--- src/rtl/multicycle_control.sv ---
// Moore control FSM for the 32-bit multicycle MIPS datapath.
// Optional overflow suppression on writeback: define OVF_SUPPRESS_EN.
module multicycle_control #(
  parameter int MEM_WAIT = 0
) (
  input  logic       clk,
  input  logic       reset,
  input  logic [5:0] OP,
  input  logic [5:0] Funct,
  input  logic       overflow,
  output logic       IorD,
  output logic       ALUSrcA,
  output logic       IRWrite,
  output logic       PCWrite,
  output logic       RegDst,
  output logic       MemtoReg,
  output logic       RegWrite,
  output logic       MemWrite,
  output logic       Branch,
  output logic       BranchNE,
  output logic [1:0] ALUSrcB,
  output logic [1:0] PCSrc,
  output logic [2:0] ALUControl,
  output logic       instr_done,
  output logic       illegal_op,
  output logic       ovf_trap,
  output logic [3:0] state
);

  typedef enum logic [3:0] {
    FETCH    = 4'd0,
    DECODE   = 4'd1,
    MEMADR   = 4'd2,
    MEMRD    = 4'd3,
    MEMWB    = 4'd4,
    MEMWR    = 4'd5,
    EXECUTE  = 4'd6,
    ALUWB    = 4'd7,
    BRANCH   = 4'd8,
    ADDIEXEC = 4'd9,
    ADDIWB   = 4'd10,
    JUMP     = 4'd11
  } state_t;

  localparam logic [5:0] OP_R    = 6'b000000;
  localparam logic [5:0] OP_LW   = 6'b100011;
  localparam logic [5:0] OP_SW   = 6'b101011;
  localparam logic [5:0] OP_BEQ  = 6'b000100;
  localparam logic [5:0] OP_BNE  = 6'b000101;
  localparam logic [5:0] OP_ADDI = 6'b001000;
  localparam logic [5:0] OP_J    = 6'b000010;

  localparam logic [3:0] WAIT_MAX = 4'(MEM_WAIT);

  state_t     state_q, state_d;
  logic [3:0] wait_q, wait_d;
  logic       wait_done;
  logic       r_legal;
  logic [2:0] r_alu;
  logic       r_addsub;
  logic       ovf_q;

  assign wait_done = (wait_q == WAIT_MAX);
  assign state     = state_q;

  // R-type function decode: legality and ALU operation
  always_comb begin
    r_legal  = 1'b1;
    r_alu    = 3'b010;
    r_addsub = 1'b0;
    case (Funct)
      6'b100000: begin r_alu = 3'b010; r_addsub = 1'b1; end
      6'b100010: begin r_alu = 3'b110; r_addsub = 1'b1; end
      6'b100100: r_alu = 3'b000;
      6'b100101: r_alu = 3'b001;
      6'b101010: r_alu = 3'b111;
      default:   r_legal = 1'b0;
    endcase
  end

  // Next state and memory wait counter
  always_comb begin
    state_d = state_q;
    wait_d  = wait_q;
    case (state_q)
      FETCH: begin
        if (wait_done) state_d = DECODE;
        else           wait_d  = wait_q + 4'd1;
      end
      DECODE: begin
        case (OP)
          OP_LW, OP_SW:   state_d = MEMADR;
          OP_R:           state_d = r_legal ? EXECUTE : FETCH;
          OP_BEQ, OP_BNE: state_d = BRANCH;
          OP_ADDI:        state_d = ADDIEXEC;
          OP_J:           state_d = JUMP;
          default:        state_d = FETCH;
        endcase
      end
      MEMADR:   state_d = (OP == OP_SW) ? MEMWR : MEMRD;
      MEMRD: begin
        if (wait_done) state_d = MEMWB;
        else           wait_d  = wait_q + 4'd1;
      end
      EXECUTE:  state_d = ALUWB;
      ADDIEXEC: state_d = ADDIWB;
      default:  state_d = FETCH;
    endcase
    if (state_d != state_q &&
        (state_d == FETCH || state_d == MEMRD))
      wait_d = 4'd0;
  end

  // State and wait counter registers
  always_ff @(posedge clk) begin
    if (reset) begin
      state_q <= FETCH;
      wait_q  <= 4'd0;
    end else begin
      state_q <= state_d;
      wait_q  <= wait_d;
    end
  end

`ifdef OVF_SUPPRESS_EN
  logic ovf_d;

  // Capture overflow of add/sub/addi for the following writeback
  always_comb begin
    ovf_d = 1'b0;
    if (state_q == EXECUTE)  ovf_d = overflow & r_addsub;
    if (state_q == ADDIEXEC) ovf_d = overflow;
  end

  // Overflow flag register
  always_ff @(posedge clk) begin
    if (reset) ovf_q <= 1'b0;
    else       ovf_q <= ovf_d;
  end
`else
  logic unused_ovf;
  assign unused_ovf = overflow ^ r_addsub;
  assign ovf_q      = 1'b0;
`endif

  // Moore control decode from current state
  always_comb begin
    IorD       = 1'b0;
    ALUSrcA    = 1'b0;
    IRWrite    = 1'b0;
    PCWrite    = 1'b0;
    RegDst     = 1'b0;
    MemtoReg   = 1'b0;
    RegWrite   = 1'b0;
    MemWrite   = 1'b0;
    Branch     = 1'b0;
    BranchNE   = 1'b0;
    ALUSrcB    = 2'b00;
    PCSrc      = 2'b00;
    ALUControl = 3'b010;
    instr_done = 1'b0;
    illegal_op = 1'b0;
    ovf_trap   = 1'b0;
    case (state_q)
      FETCH: begin
        ALUSrcB = 2'b01;
        IRWrite = wait_done;
        PCWrite = wait_done;
      end
      DECODE: begin
        ALUSrcB = 2'b11;
        case (OP)
          OP_LW, OP_SW, OP_BEQ, OP_BNE,
          OP_ADDI, OP_J: illegal_op = 1'b0;
          OP_R:          illegal_op = ~r_legal;
          default:       illegal_op = 1'b1;
        endcase
      end
      MEMADR: begin
        ALUSrcA = 1'b1;
        ALUSrcB = 2'b10;
      end
      MEMRD: IorD = 1'b1;
      MEMWB: begin
        MemtoReg   = 1'b1;
        RegWrite   = 1'b1;
        instr_done = 1'b1;
      end
      MEMWR: begin
        IorD       = 1'b1;
        MemWrite   = 1'b1;
        instr_done = 1'b1;
      end
      EXECUTE: begin
        ALUSrcA    = 1'b1;
        ALUControl = r_alu;
      end
      ALUWB: begin
        RegDst     = 1'b1;
        RegWrite   = ~ovf_q;
        ovf_trap   = ovf_q;
        instr_done = 1'b1;
      end
      BRANCH: begin
        ALUSrcA    = 1'b1;
        ALUControl = 3'b110;
        PCSrc      = 2'b01;
        Branch     = 1'b1;
        BranchNE   = (OP == OP_BNE);
        instr_done = 1'b1;
      end
      ADDIEXEC: begin
        ALUSrcA = 1'b1;
        ALUSrcB = 2'b10;
      end
      ADDIWB: begin
        RegWrite   = ~ovf_q;
        ovf_trap   = ovf_q;
        instr_done = 1'b1;
      end
      JUMP: begin
        PCSrc      = 2'b10;
        PCWrite    = 1'b1;
        instr_done = 1'b1;
      end
      default: ;
    endcase
  end

endmodule

--- config.mk ---
export PLATFORM = ihp-sg13g2
export DESIGN_NAME = multicycle_control
export DESIGN_NICKNAME = d
export VERILOG_FILES = /design/src/rtl/multicycle_control.sv
export SDC_FILE = /design/constraint.sdc
export NUM_CORES = 1
export LEC_CHECK = 0
export CAP_MARGIN = 40
export CORE_AREA = 20 20 83 86
export CTS_CLUSTER_DIAMETER = 50
export DETAILED_ROUTE_END_ITERATION = 8
export DIE_AREA = 0 0 103 106
export DONT_BUFFER_PORTS = 1
export GPL_ROUTABILITY_DRIVEN = 0
export MAX_ROUTING_LAYER = Metal4
export PLACE_DENSITY = 0.56
export SLEW_MARGIN = 5
export SYNTH_ARGS = -nofsm -noshare
export SYNTH_HDL_FRONTEND = slang
export SYNTH_SLANG_ARGS = --single-unit
--- constraint.sdc ---
create_clock -name clk -period 2.4 [get_ports clk]
set_clock_uncertainty 0.05 [all_clocks]
set_input_delay 0.12 -clock clk [delete_from_list [all_inputs] [get_ports clk]]
set_output_delay 0.12 -clock clk [all_outputs]
set_load 0.03 [all_outputs]
Word level (Yosys, flattened, before mapping)
Cells that the tools add are included.
W data, S select, Z words.
{"block": "totals", "regBits": 8, "inputBits": 15, "out_inout_bits": 24, "word_cells": 71}
{"block": "op_classes", "add_sub_neg": 1, "n_eq_ne": 24, "muxes": 24, "bitwise": 2, "n_reduce_logical": 18}
{"cell": "$eq A6 B6 Y1 const B", "count": 7}
{"cell": "$pmux W4 S6", "count": 1}
{"cell": "$pmux W4 S5", "count": 1}
{"cell": "$eq A4 B3 Y1 const B", "count": 4}
{"cell": "$eq A4 B4 Y1 const B", "count": 4}
{"cell": "$eq A4 B2 Y1 const B", "count": 3}
{"cell": "$eq A6 B3 Y1 const B", "count": 2}
{"cell": "$logic_not A4 Y1", "count": 3}
{"cell": "$mux W1", "count": 12}
{"cell": "$pmux W3 S4", "count": 1}
{"cell": "$reduce_or A2 Y1", "count": 6}
{"cell": "$reduce_or A6 Y1", "count": 2}
{"cell": "$mux W4", "count": 2}
{"cell": "$eq A6 B2 Y1 const B", "count": 1}
{"cell": "$eq A6 B4 Y1 const B", "count": 1}
{"cell": "$logic_not A6 Y1", "count": 1}
{"cell": "$mux W3", "count": 2}
{"cell": "$pmux W2 S3", "count": 1}
{"cell": "$pmux W3 S2", "count": 1}
{"cell": "$reduce_or A5 Y1", "count": 1}
{"cell": "$add A4 B1 Y4 const B", "count": 1}
{"cell": "$eq A4 B1 Y1 const B", "count": 1}
{"cell": "$ne A4 B4 Y1", "count": 1}
{"cell": "$pmux W1 S2", "count": 2}
{"cell": "7 further kinds", "count": 8}

Depth between registers and ports, before layout
Gate-level depths: netlist of the first run.
{"block": "logic_depth", "word_depth": 10, "mapped_depth": 7, "mapped_depth_nobuf": 6}

Worst setup path after synthesis of the first run
No wires, ideal clock.
{"block": "synth_path", "kind": "reg-to-output", "from": "register state_q[2], in the netlist state[2]", "to": "output port BranchNE", "arrival_ns": 1.296, "required_time_ns": 2.230, "setup_slack_ns": 0.934, "stages_incl_launch_ff": 5, "n_path_buf": 1, "path_cell_list": "dfrbpq_1 > buf_2 > nand2b_1 > nor3_1 > and4_1"}
{"block": "synth_between", "elab_chain_cells": 2}
{"item": "from (decl)", "line_no": "55", "source": "state_t state_q, state_d;"}
{"item": "from (signal assigned)", "line_no": "120", "source": "state_q <= state_d;"}
{"item": "$eq A4 B4 Y1", "line_no": "164", "source": "case (state_q)"}
{"item": "$mux W1", "line_no": "164"}
{"item": "to (decl)", "line_no": "20", "source": "output logic BranchNE,"}
Every way passes these cells.

Worst setup path after layout of the first run
{"block": "layout_path", "from": "register state_q[2], in the netlist state[2]", "to": "register wait_q[0]"}
{"block": "layout_between", "elab_chain_cells": 6, "word_cells_on_any_way": 17, "cone_classes": "eq/ne: 7; mux: 3; reduce/logical: 7"}
{"item": "$eq A4 B4 Y1, or another cell as far along", "line_no": "85", "source": "case (state_q)"}
{"item": "$pmux W4 S6", "line_no": "85"}
{"item": "$eq A4 B2 Y1 / $logic_not A4 Y1 (equally long branches)", "line_no": "110", "source": "(state_d == FETCH || state_d == MEMRD))"}
{"item": "$logic_or A1 B1 Y1", "line_no": "110"}
{"item": "$logic_and A1 B1 Y1", "line_no": "109", "source": "if (state_d != state_q &&"}
{"item": "$reduce_or A2 Y1 (no line)"}
{"item": "to (signal assigned)", "line_no": "121", "source": "wait_q <= wait_d;"}
{"item": "to (decl)", "line_no": "56", "source": "logic [3:0] wait_q, wait_d;"}
Several ways; a longest one is shown, not always the timed one.
A chain may end at the register's enable or synchronous reset.

==> impl_metrics.json, run 1 <==
{
  "timing.rr.start": "state[2]",
  "cpMaxStageDelayCell": "dfrbpq_1",
  "vias": 909,
  "syn-cell-area_um2": 1510,
  "slew_headroom_pct": 82.9,
  "post-route-period-util_pct": 65.1,
  "instances_no_fill": 139,
  "seqPwrFrac_pct": 66.1,
  "end_kind": "register",
  "yosysSeqAreaShare_pct": 26.0,
  "drt_iter0_markers": 32,
  "internal-power_mw": 0.220,
  "finalMaxSlewViolations": 0,
  "ys_dominant_reg_cell": "dfrbpq_1",
  "grt_pass1_wl_um": 5720,
  "cts_resized": 0,
  "place.port_buffers": 0,
  "path_buf_inv": 1,
  "hold_path.class": "input port to register",
  "routed_wl_um": 3470,
  "finalWorstSetupSlack_ns": 0.837,
  "critPathKind": "register to register",
  "drv_fanout": 0,
  "cp_top_family": "compound AO/OA/AOI/OAI gates",
  "ir_drop_uv": 896,
  "wl_metal4_um": 32,
  "avgSynthCellArea_um2": 11.8,
  "pwr-share-comb_pct": 15.6,
  "syn2layout_area_growth_pct": 5.05,
  "drc": 0,
  "power_switching_mw": 0.0598,
  "wl_per_cell_um": 25.0,
  "drtAntennaViolNets": 0,
  "wl_metal3_um": 1600,
  "dieArea_um2": 10900,
  "metal2Wirelength_um": 1840,
  "nets": 156,
  "grt_overflow_total": 0,
  "path_clk_slew_ns": 0.05,
  "hp-start": "reset",
  "pwr-share-clk_pct": 18.2,
  "power.density_nw_per_um2": 177,
  "cp-start-kind": "register",
  "core_um2": 3770,
  "worst_ep_arrival_time_ns": 1.55,
  "fin_crit_ns": 1.56,
  "path_cells": "buf_1, or2_1, nor2_1, a221oi_1, nand4_1, o21ai_1, o21ai_1",
  "row_count": 16,
  "rrSetupSlack_ns": 0.84,
  "cts_tree": "done",
  "worstMarginPinSlew_ns": 0.429,
  "die_y_um": 106,
  "synth_most_common_cell": "nor2_1",
  "htreeDepth": 1,
  "yosys.area.top_type": "dfrbpq_1",
  "die_w_um": 103,
  "synth_area_leaders": "dfrbpq_1 26%, nor2_1 8.2%, nor3_1 6.6%, nand4_1 6.5%, nand2b_1 4.8%",
  "synth_top_area_share_pct": 26.0,
  "power.leakage_nw": 138,
  "dp.cells": 135,
  "clockBufferDepth": 2,
  "initial_core_util_pct": 40.0,
  "status": "finished clean",
  "synth_common_cells": "17 x nor2_1, 11 x nor3_1, 10 x inv_1",
  "dp_worst_setup_slack_ns": 0.834,
  "path_max_fanout": 8,
  "ys_ff_latch": 8,
  "numCtsBuffers": 3,
  "ioPinCount": 39,
  "yosysWarnings": 1,
  "sw_frac_of_total_pct": 21.4,
  "antenna_found_initial": 0,
  "cts_root_buf": "buf_2",
  "rsz0062_at_grt": "false",
  "num_tap_cells": 0,
  "timing.rr.end": "wait_q[0]",
  "hold_end": "wait_q[3]",
  "clock.fmax_mhz": 640,
  "syn_inst": 128,
  "synth.distinct_cells": 29,
  "setup_tns_ns": 0,
  "crit_required_ns": 2.38,
  "cap_violations": 0,
  "grt_usage_pct": 6.63,
  "dp_hpwl_um": 2980,
  "reg2reg_depth": 7,
  "first_pass_iters": 4,
  "via_per_inst": 6.54,
  "hold_path_depth": 3,
  "diodes": 0,
  "timing_hold_violations_final": 0,
  "slowest_delay_ns": 0.31,
  "crit_top_cell": "o21ai_1",
  "clock-sinks": 8,
  "grt_pass1_vias": 935,
  "clk_latency_ns": 0.15,
  "grt_start_max_net_pins": 9,
  "final_util_pct": 42.0,
  "setup_violations": 0,
  "layout-drive-gt1-share_pct": 2.88
}
-- how the worst max path moves through the flow --
stage             start        end  slack, ns  cells after the start
4_1_cts        state[2]  wait_q[1]       0.83                      7
3_5_place_dp   state[2]  wait_q[0]       0.83                      7
3_3_place_gp   state[2]  wait_q[0]       0.86                      7
5_1_grt        state[2]  wait_q[0]       0.68                      7
2_1_floorplan  state[2]   BranchNE       0.93                      4
6_report       state[2]  wait_q[0]       0.84                      7
-- stage by stage --
step | area, um^2 | power [mW] | hold slack, ns
3_5_place_dp | 1540 | 0.230 | 0.127
4_1_cts | 1580 | 0.283 | 0.0806
2_1_floorplan | 1560 | 0.223 | 0.123
3_3_place_gp | 1540 | 0.230 | 0.128
6_report | 1580 | 0.280 | 0.0830
5_1_grt | 1580 | 0.295 | 0.0871
-- per-layer routing --
| metal | global-route usage, % | vias to the layer above | part of all wire [%] |
|---|---|---|---|
| Metal5 | - | - | 0 |
| Metal4 | 0 | 0 | 0.92 |
| Metal3 | 7.27 | 12 | 46 |
| Metal2 | 12.4 | 424 | 53 |
| Metal1 | - | 473 | - |
-- registers in the layout, summed over array words and instances, names as in the netlist --
| name | flops |
|---|---|
| state | 4 |
| wait_q | 4 |
-- power by group through the flow --
stage	Clock, mW	Combinational (mW)	Sequential [mW]
3_5_place_dp	0	0.0426	0.188
3_3_place_gp	0	0.0424	0.188
2_1_floorplan	0	0.0363	0.187
4_1_cts	0.0541	0.0442	0.185
6_report	0.0511	0.0438	0.185
5_1_grt	0.0606	0.0495	0.185
-- cells in the final DEF, fill, tap and decap left out, types with 2 or more instances in the layout --
cell / instances
buf_1: 6
inv_1: 10
and2_1: 2
nand2b_1: 8
a21oi_1: 6
and4_1: 3
dfrbpq_1: 8
nor2b_1: 2
o21ai_1: 8
nand2_1: 7
a221oi_1: 2
nand4_1: 9
a21o_1: 4
buf_2: 3
nand3_1: 5
a22oi_1: 2
or2_1: 5
tiehi: 8
nor3_1: 11
nor4_1: 5
nor2_1: 17
-- final cells by class --
class	count	area, um^2
multi-input combinational	102	985
tie	9	65.3
sequential	8	392
inverter	10	54.4
clock buffer	3	27.2
timing repair buffer	7	59.9
fill	259	2190
-- what timing repair did --
action,CTS,global route
endpoints found under the setup margin,0,0
hold buffers,1,0
setup buffers,0,0
hold endpoints to repair,3,0
-- kinds of logic after synthesis --
group / count (synthesis) / synth area share, %
xor+xnor: 2 / 1.93
flops: 8 / 26.0
buf+inv: 16 / 7.70
simple gates: 77 / 47.1
other cells: 2 / 0.963
mux: 1 / 1.20
compound gates: 22 / 15.2
-- tightest hold or removal path, stage by stage --
cell and delay, ns:
inv_1 0.06, nand2_1 0.05, a21oi_1 0.03
No activity file was read; power rests on OpenSTA's default activity.
==> run 2: changes to the inputs <==
clock period = 1.6 ns   (was 2.4 ns; I/O delays follow)
==> impl_metrics.json, run 2 (synthesis gave the netlist of run 1 again) <==
{
  "final_common_cell": "nor2_1",
  "syn2layout_area_growth_pct": 10.5,
  "row_count": 16,
  "wl_per_cell_um": 24.9,
  "die_y_um": 106,
  "dp_hpwl_um": 3100,
  "routed_wl_um": 3680,
  "path_buf_inv": 0,
  "cts_resized": 0,
  "drtAntennaViolNets": 0,
  "drt_iter0_markers": 48,
  "core_um2": 3770,
  "ir_drop_uv": 1230,
  "clockBufferDepth": 2,
  "post-route-period-util_pct": 87.9,
  "cp_top_family": "compound AO/OA/AOI/OAI gates",
  "grt_util_metal3_pct": 7.21,
  "nets": 165,
  "clock-sinks": 8,
  "cap_violations": 0,
  "finalMaxSlewViolations": 0,
  "num_tap_cells": 0,
  "dp_worst_setup_slack_ns": 0.201,
  "cts_tree": "done",
  "layout-drive-gt1-share_pct": 3.38,
  "cpMaxStageDelayCell": "or4_1",
  "worst_ep_arrival_time_ns": 1.38,
  "power.density_nw_per_um2": 253,
  "finalWorstSetupSlack_ns": 0.194,
  "place.port_buffers": 0,
  "metal4_usage_pct": 0,
  "numCtsBuffers": 3,
  "critPathKind": "register to register",
  "drv_fanout": 0,
  "die_w_um": 103,
  "setup_violations": 0,
  "status": "finished clean",
  "clock.fmax_mhz": 711,
  "slowest_delay_ns": 0.32,
  "end_kind": "register",
  "via_per_inst": 6.11,
  "cts_root_buf": "buf_2",
  "path_clk_slew_ns": 0.05,
  "dpl_cell_area_um2": 1620,
  "first_pass_iters": 4,
  "final_util_pct": 44.1,
  "path_cells": "or4_1, a221oi_1, nand4_1, o21ai_1, a21oi_1",
  "dp.cells": 144,
  "path_max_fanout": 7,
  "antenna_found_initial": 0,
  "drc": 0,
  "ioPinCount": 39,
  "grt.busiest_layer": "Metal2",
  "clk_latency_ns": 0.15,
  "postCtsSetupBuffers": 0,
  "grt_start_max_net_pins": 9,
  "final_cell_mix": "17 x nor2_1, 14 x buf_1, 11 x nor3_1, 10 x inv_1, 9 x nand4_1",
  "power.leakage_nw": 135,
  "hold_path.class": "input port to register",
  "grt_usage_pct": 6.52,
  "fin_area_um2": 1670,
  "htreeDepth": 1,
  "vias": 904,
  "use_metal2_pct": 12.1,
  "diodes": 0,
  "grt_pass1_vias": 915,
  "rsz0062_at_grt": "false",
  "instances_no_fill": 148,
  "grt_overflow_total": 0,
  "crit_required_ns": 1.58,
  "slew_headroom_pct": 85.2,
  "setup_tns_ns": 0,
  "fin_crit_ns": 1.41,
  "grt_pass1_wl_um": 5700,
  "cp-start-kind": "register",
  "initial_core_util_pct": 40.0,
  "dieArea_um2": 10900,
  "worstMarginPinSlew_ns": 0.370,
  "timing_hold_violations_final": 0,
  "power_mw": 0.422,
  "hold_ws_ns": 0.0524
}
==> run 2: repair_timing <==
| item | 4_1_cts | 5_1_grt |
|---|---|---|
| endpoints found under the hold margin | 3 | 0 |
| hold buffers | 1 | 0 |
| setup endpoints to repair | 0 | 0 |
==> run 2: worst paths after layout <==
path | from | endpoint | slack [ns] | cells after the start
setup reg to reg | wait_q[0] | wait_q[1] | 0.19 | 5
hold / removal | reset | wait_q[3] | 0.05 | 3
setup / recovery | wait_q[0] | wait_q[1] | 0.19 | 5
hold reg to reg | wait_q[0] | wait_q[0] | 0.31 | 2
==> run 2: power by group <==
part / switching (mW) / internal, mW
logic: 0.0483 / 0.0214
registers: 0.00328 / 0.273
clock network: 0.0391 / 0.0370
==> run 2: worst min-delay path, cell delays in order <==
cell and delay (ns):
inv_1 0.06, nand2_1 0.05, a21oi_1 0.03
==> run 2: layer usage <==
| metal | routed length (um) | part of all wire [%] |
|---|---|---|
| Metal4 | 6 | 0.16 |
| Metal3 | 1610 | 44 |
| Metal2 | 2070 | 56 |
| Metal5 | 0 | 0 |
==> run 2: layout make-up <==
class                      instances  area, um^2
fill                             249        2110
sequential                         8         392
clock buffer                       3        27.2
timing repair buffer              16         142
tie                                9        65.3
inverter                          10        54.4
multi-input combinational        102         985
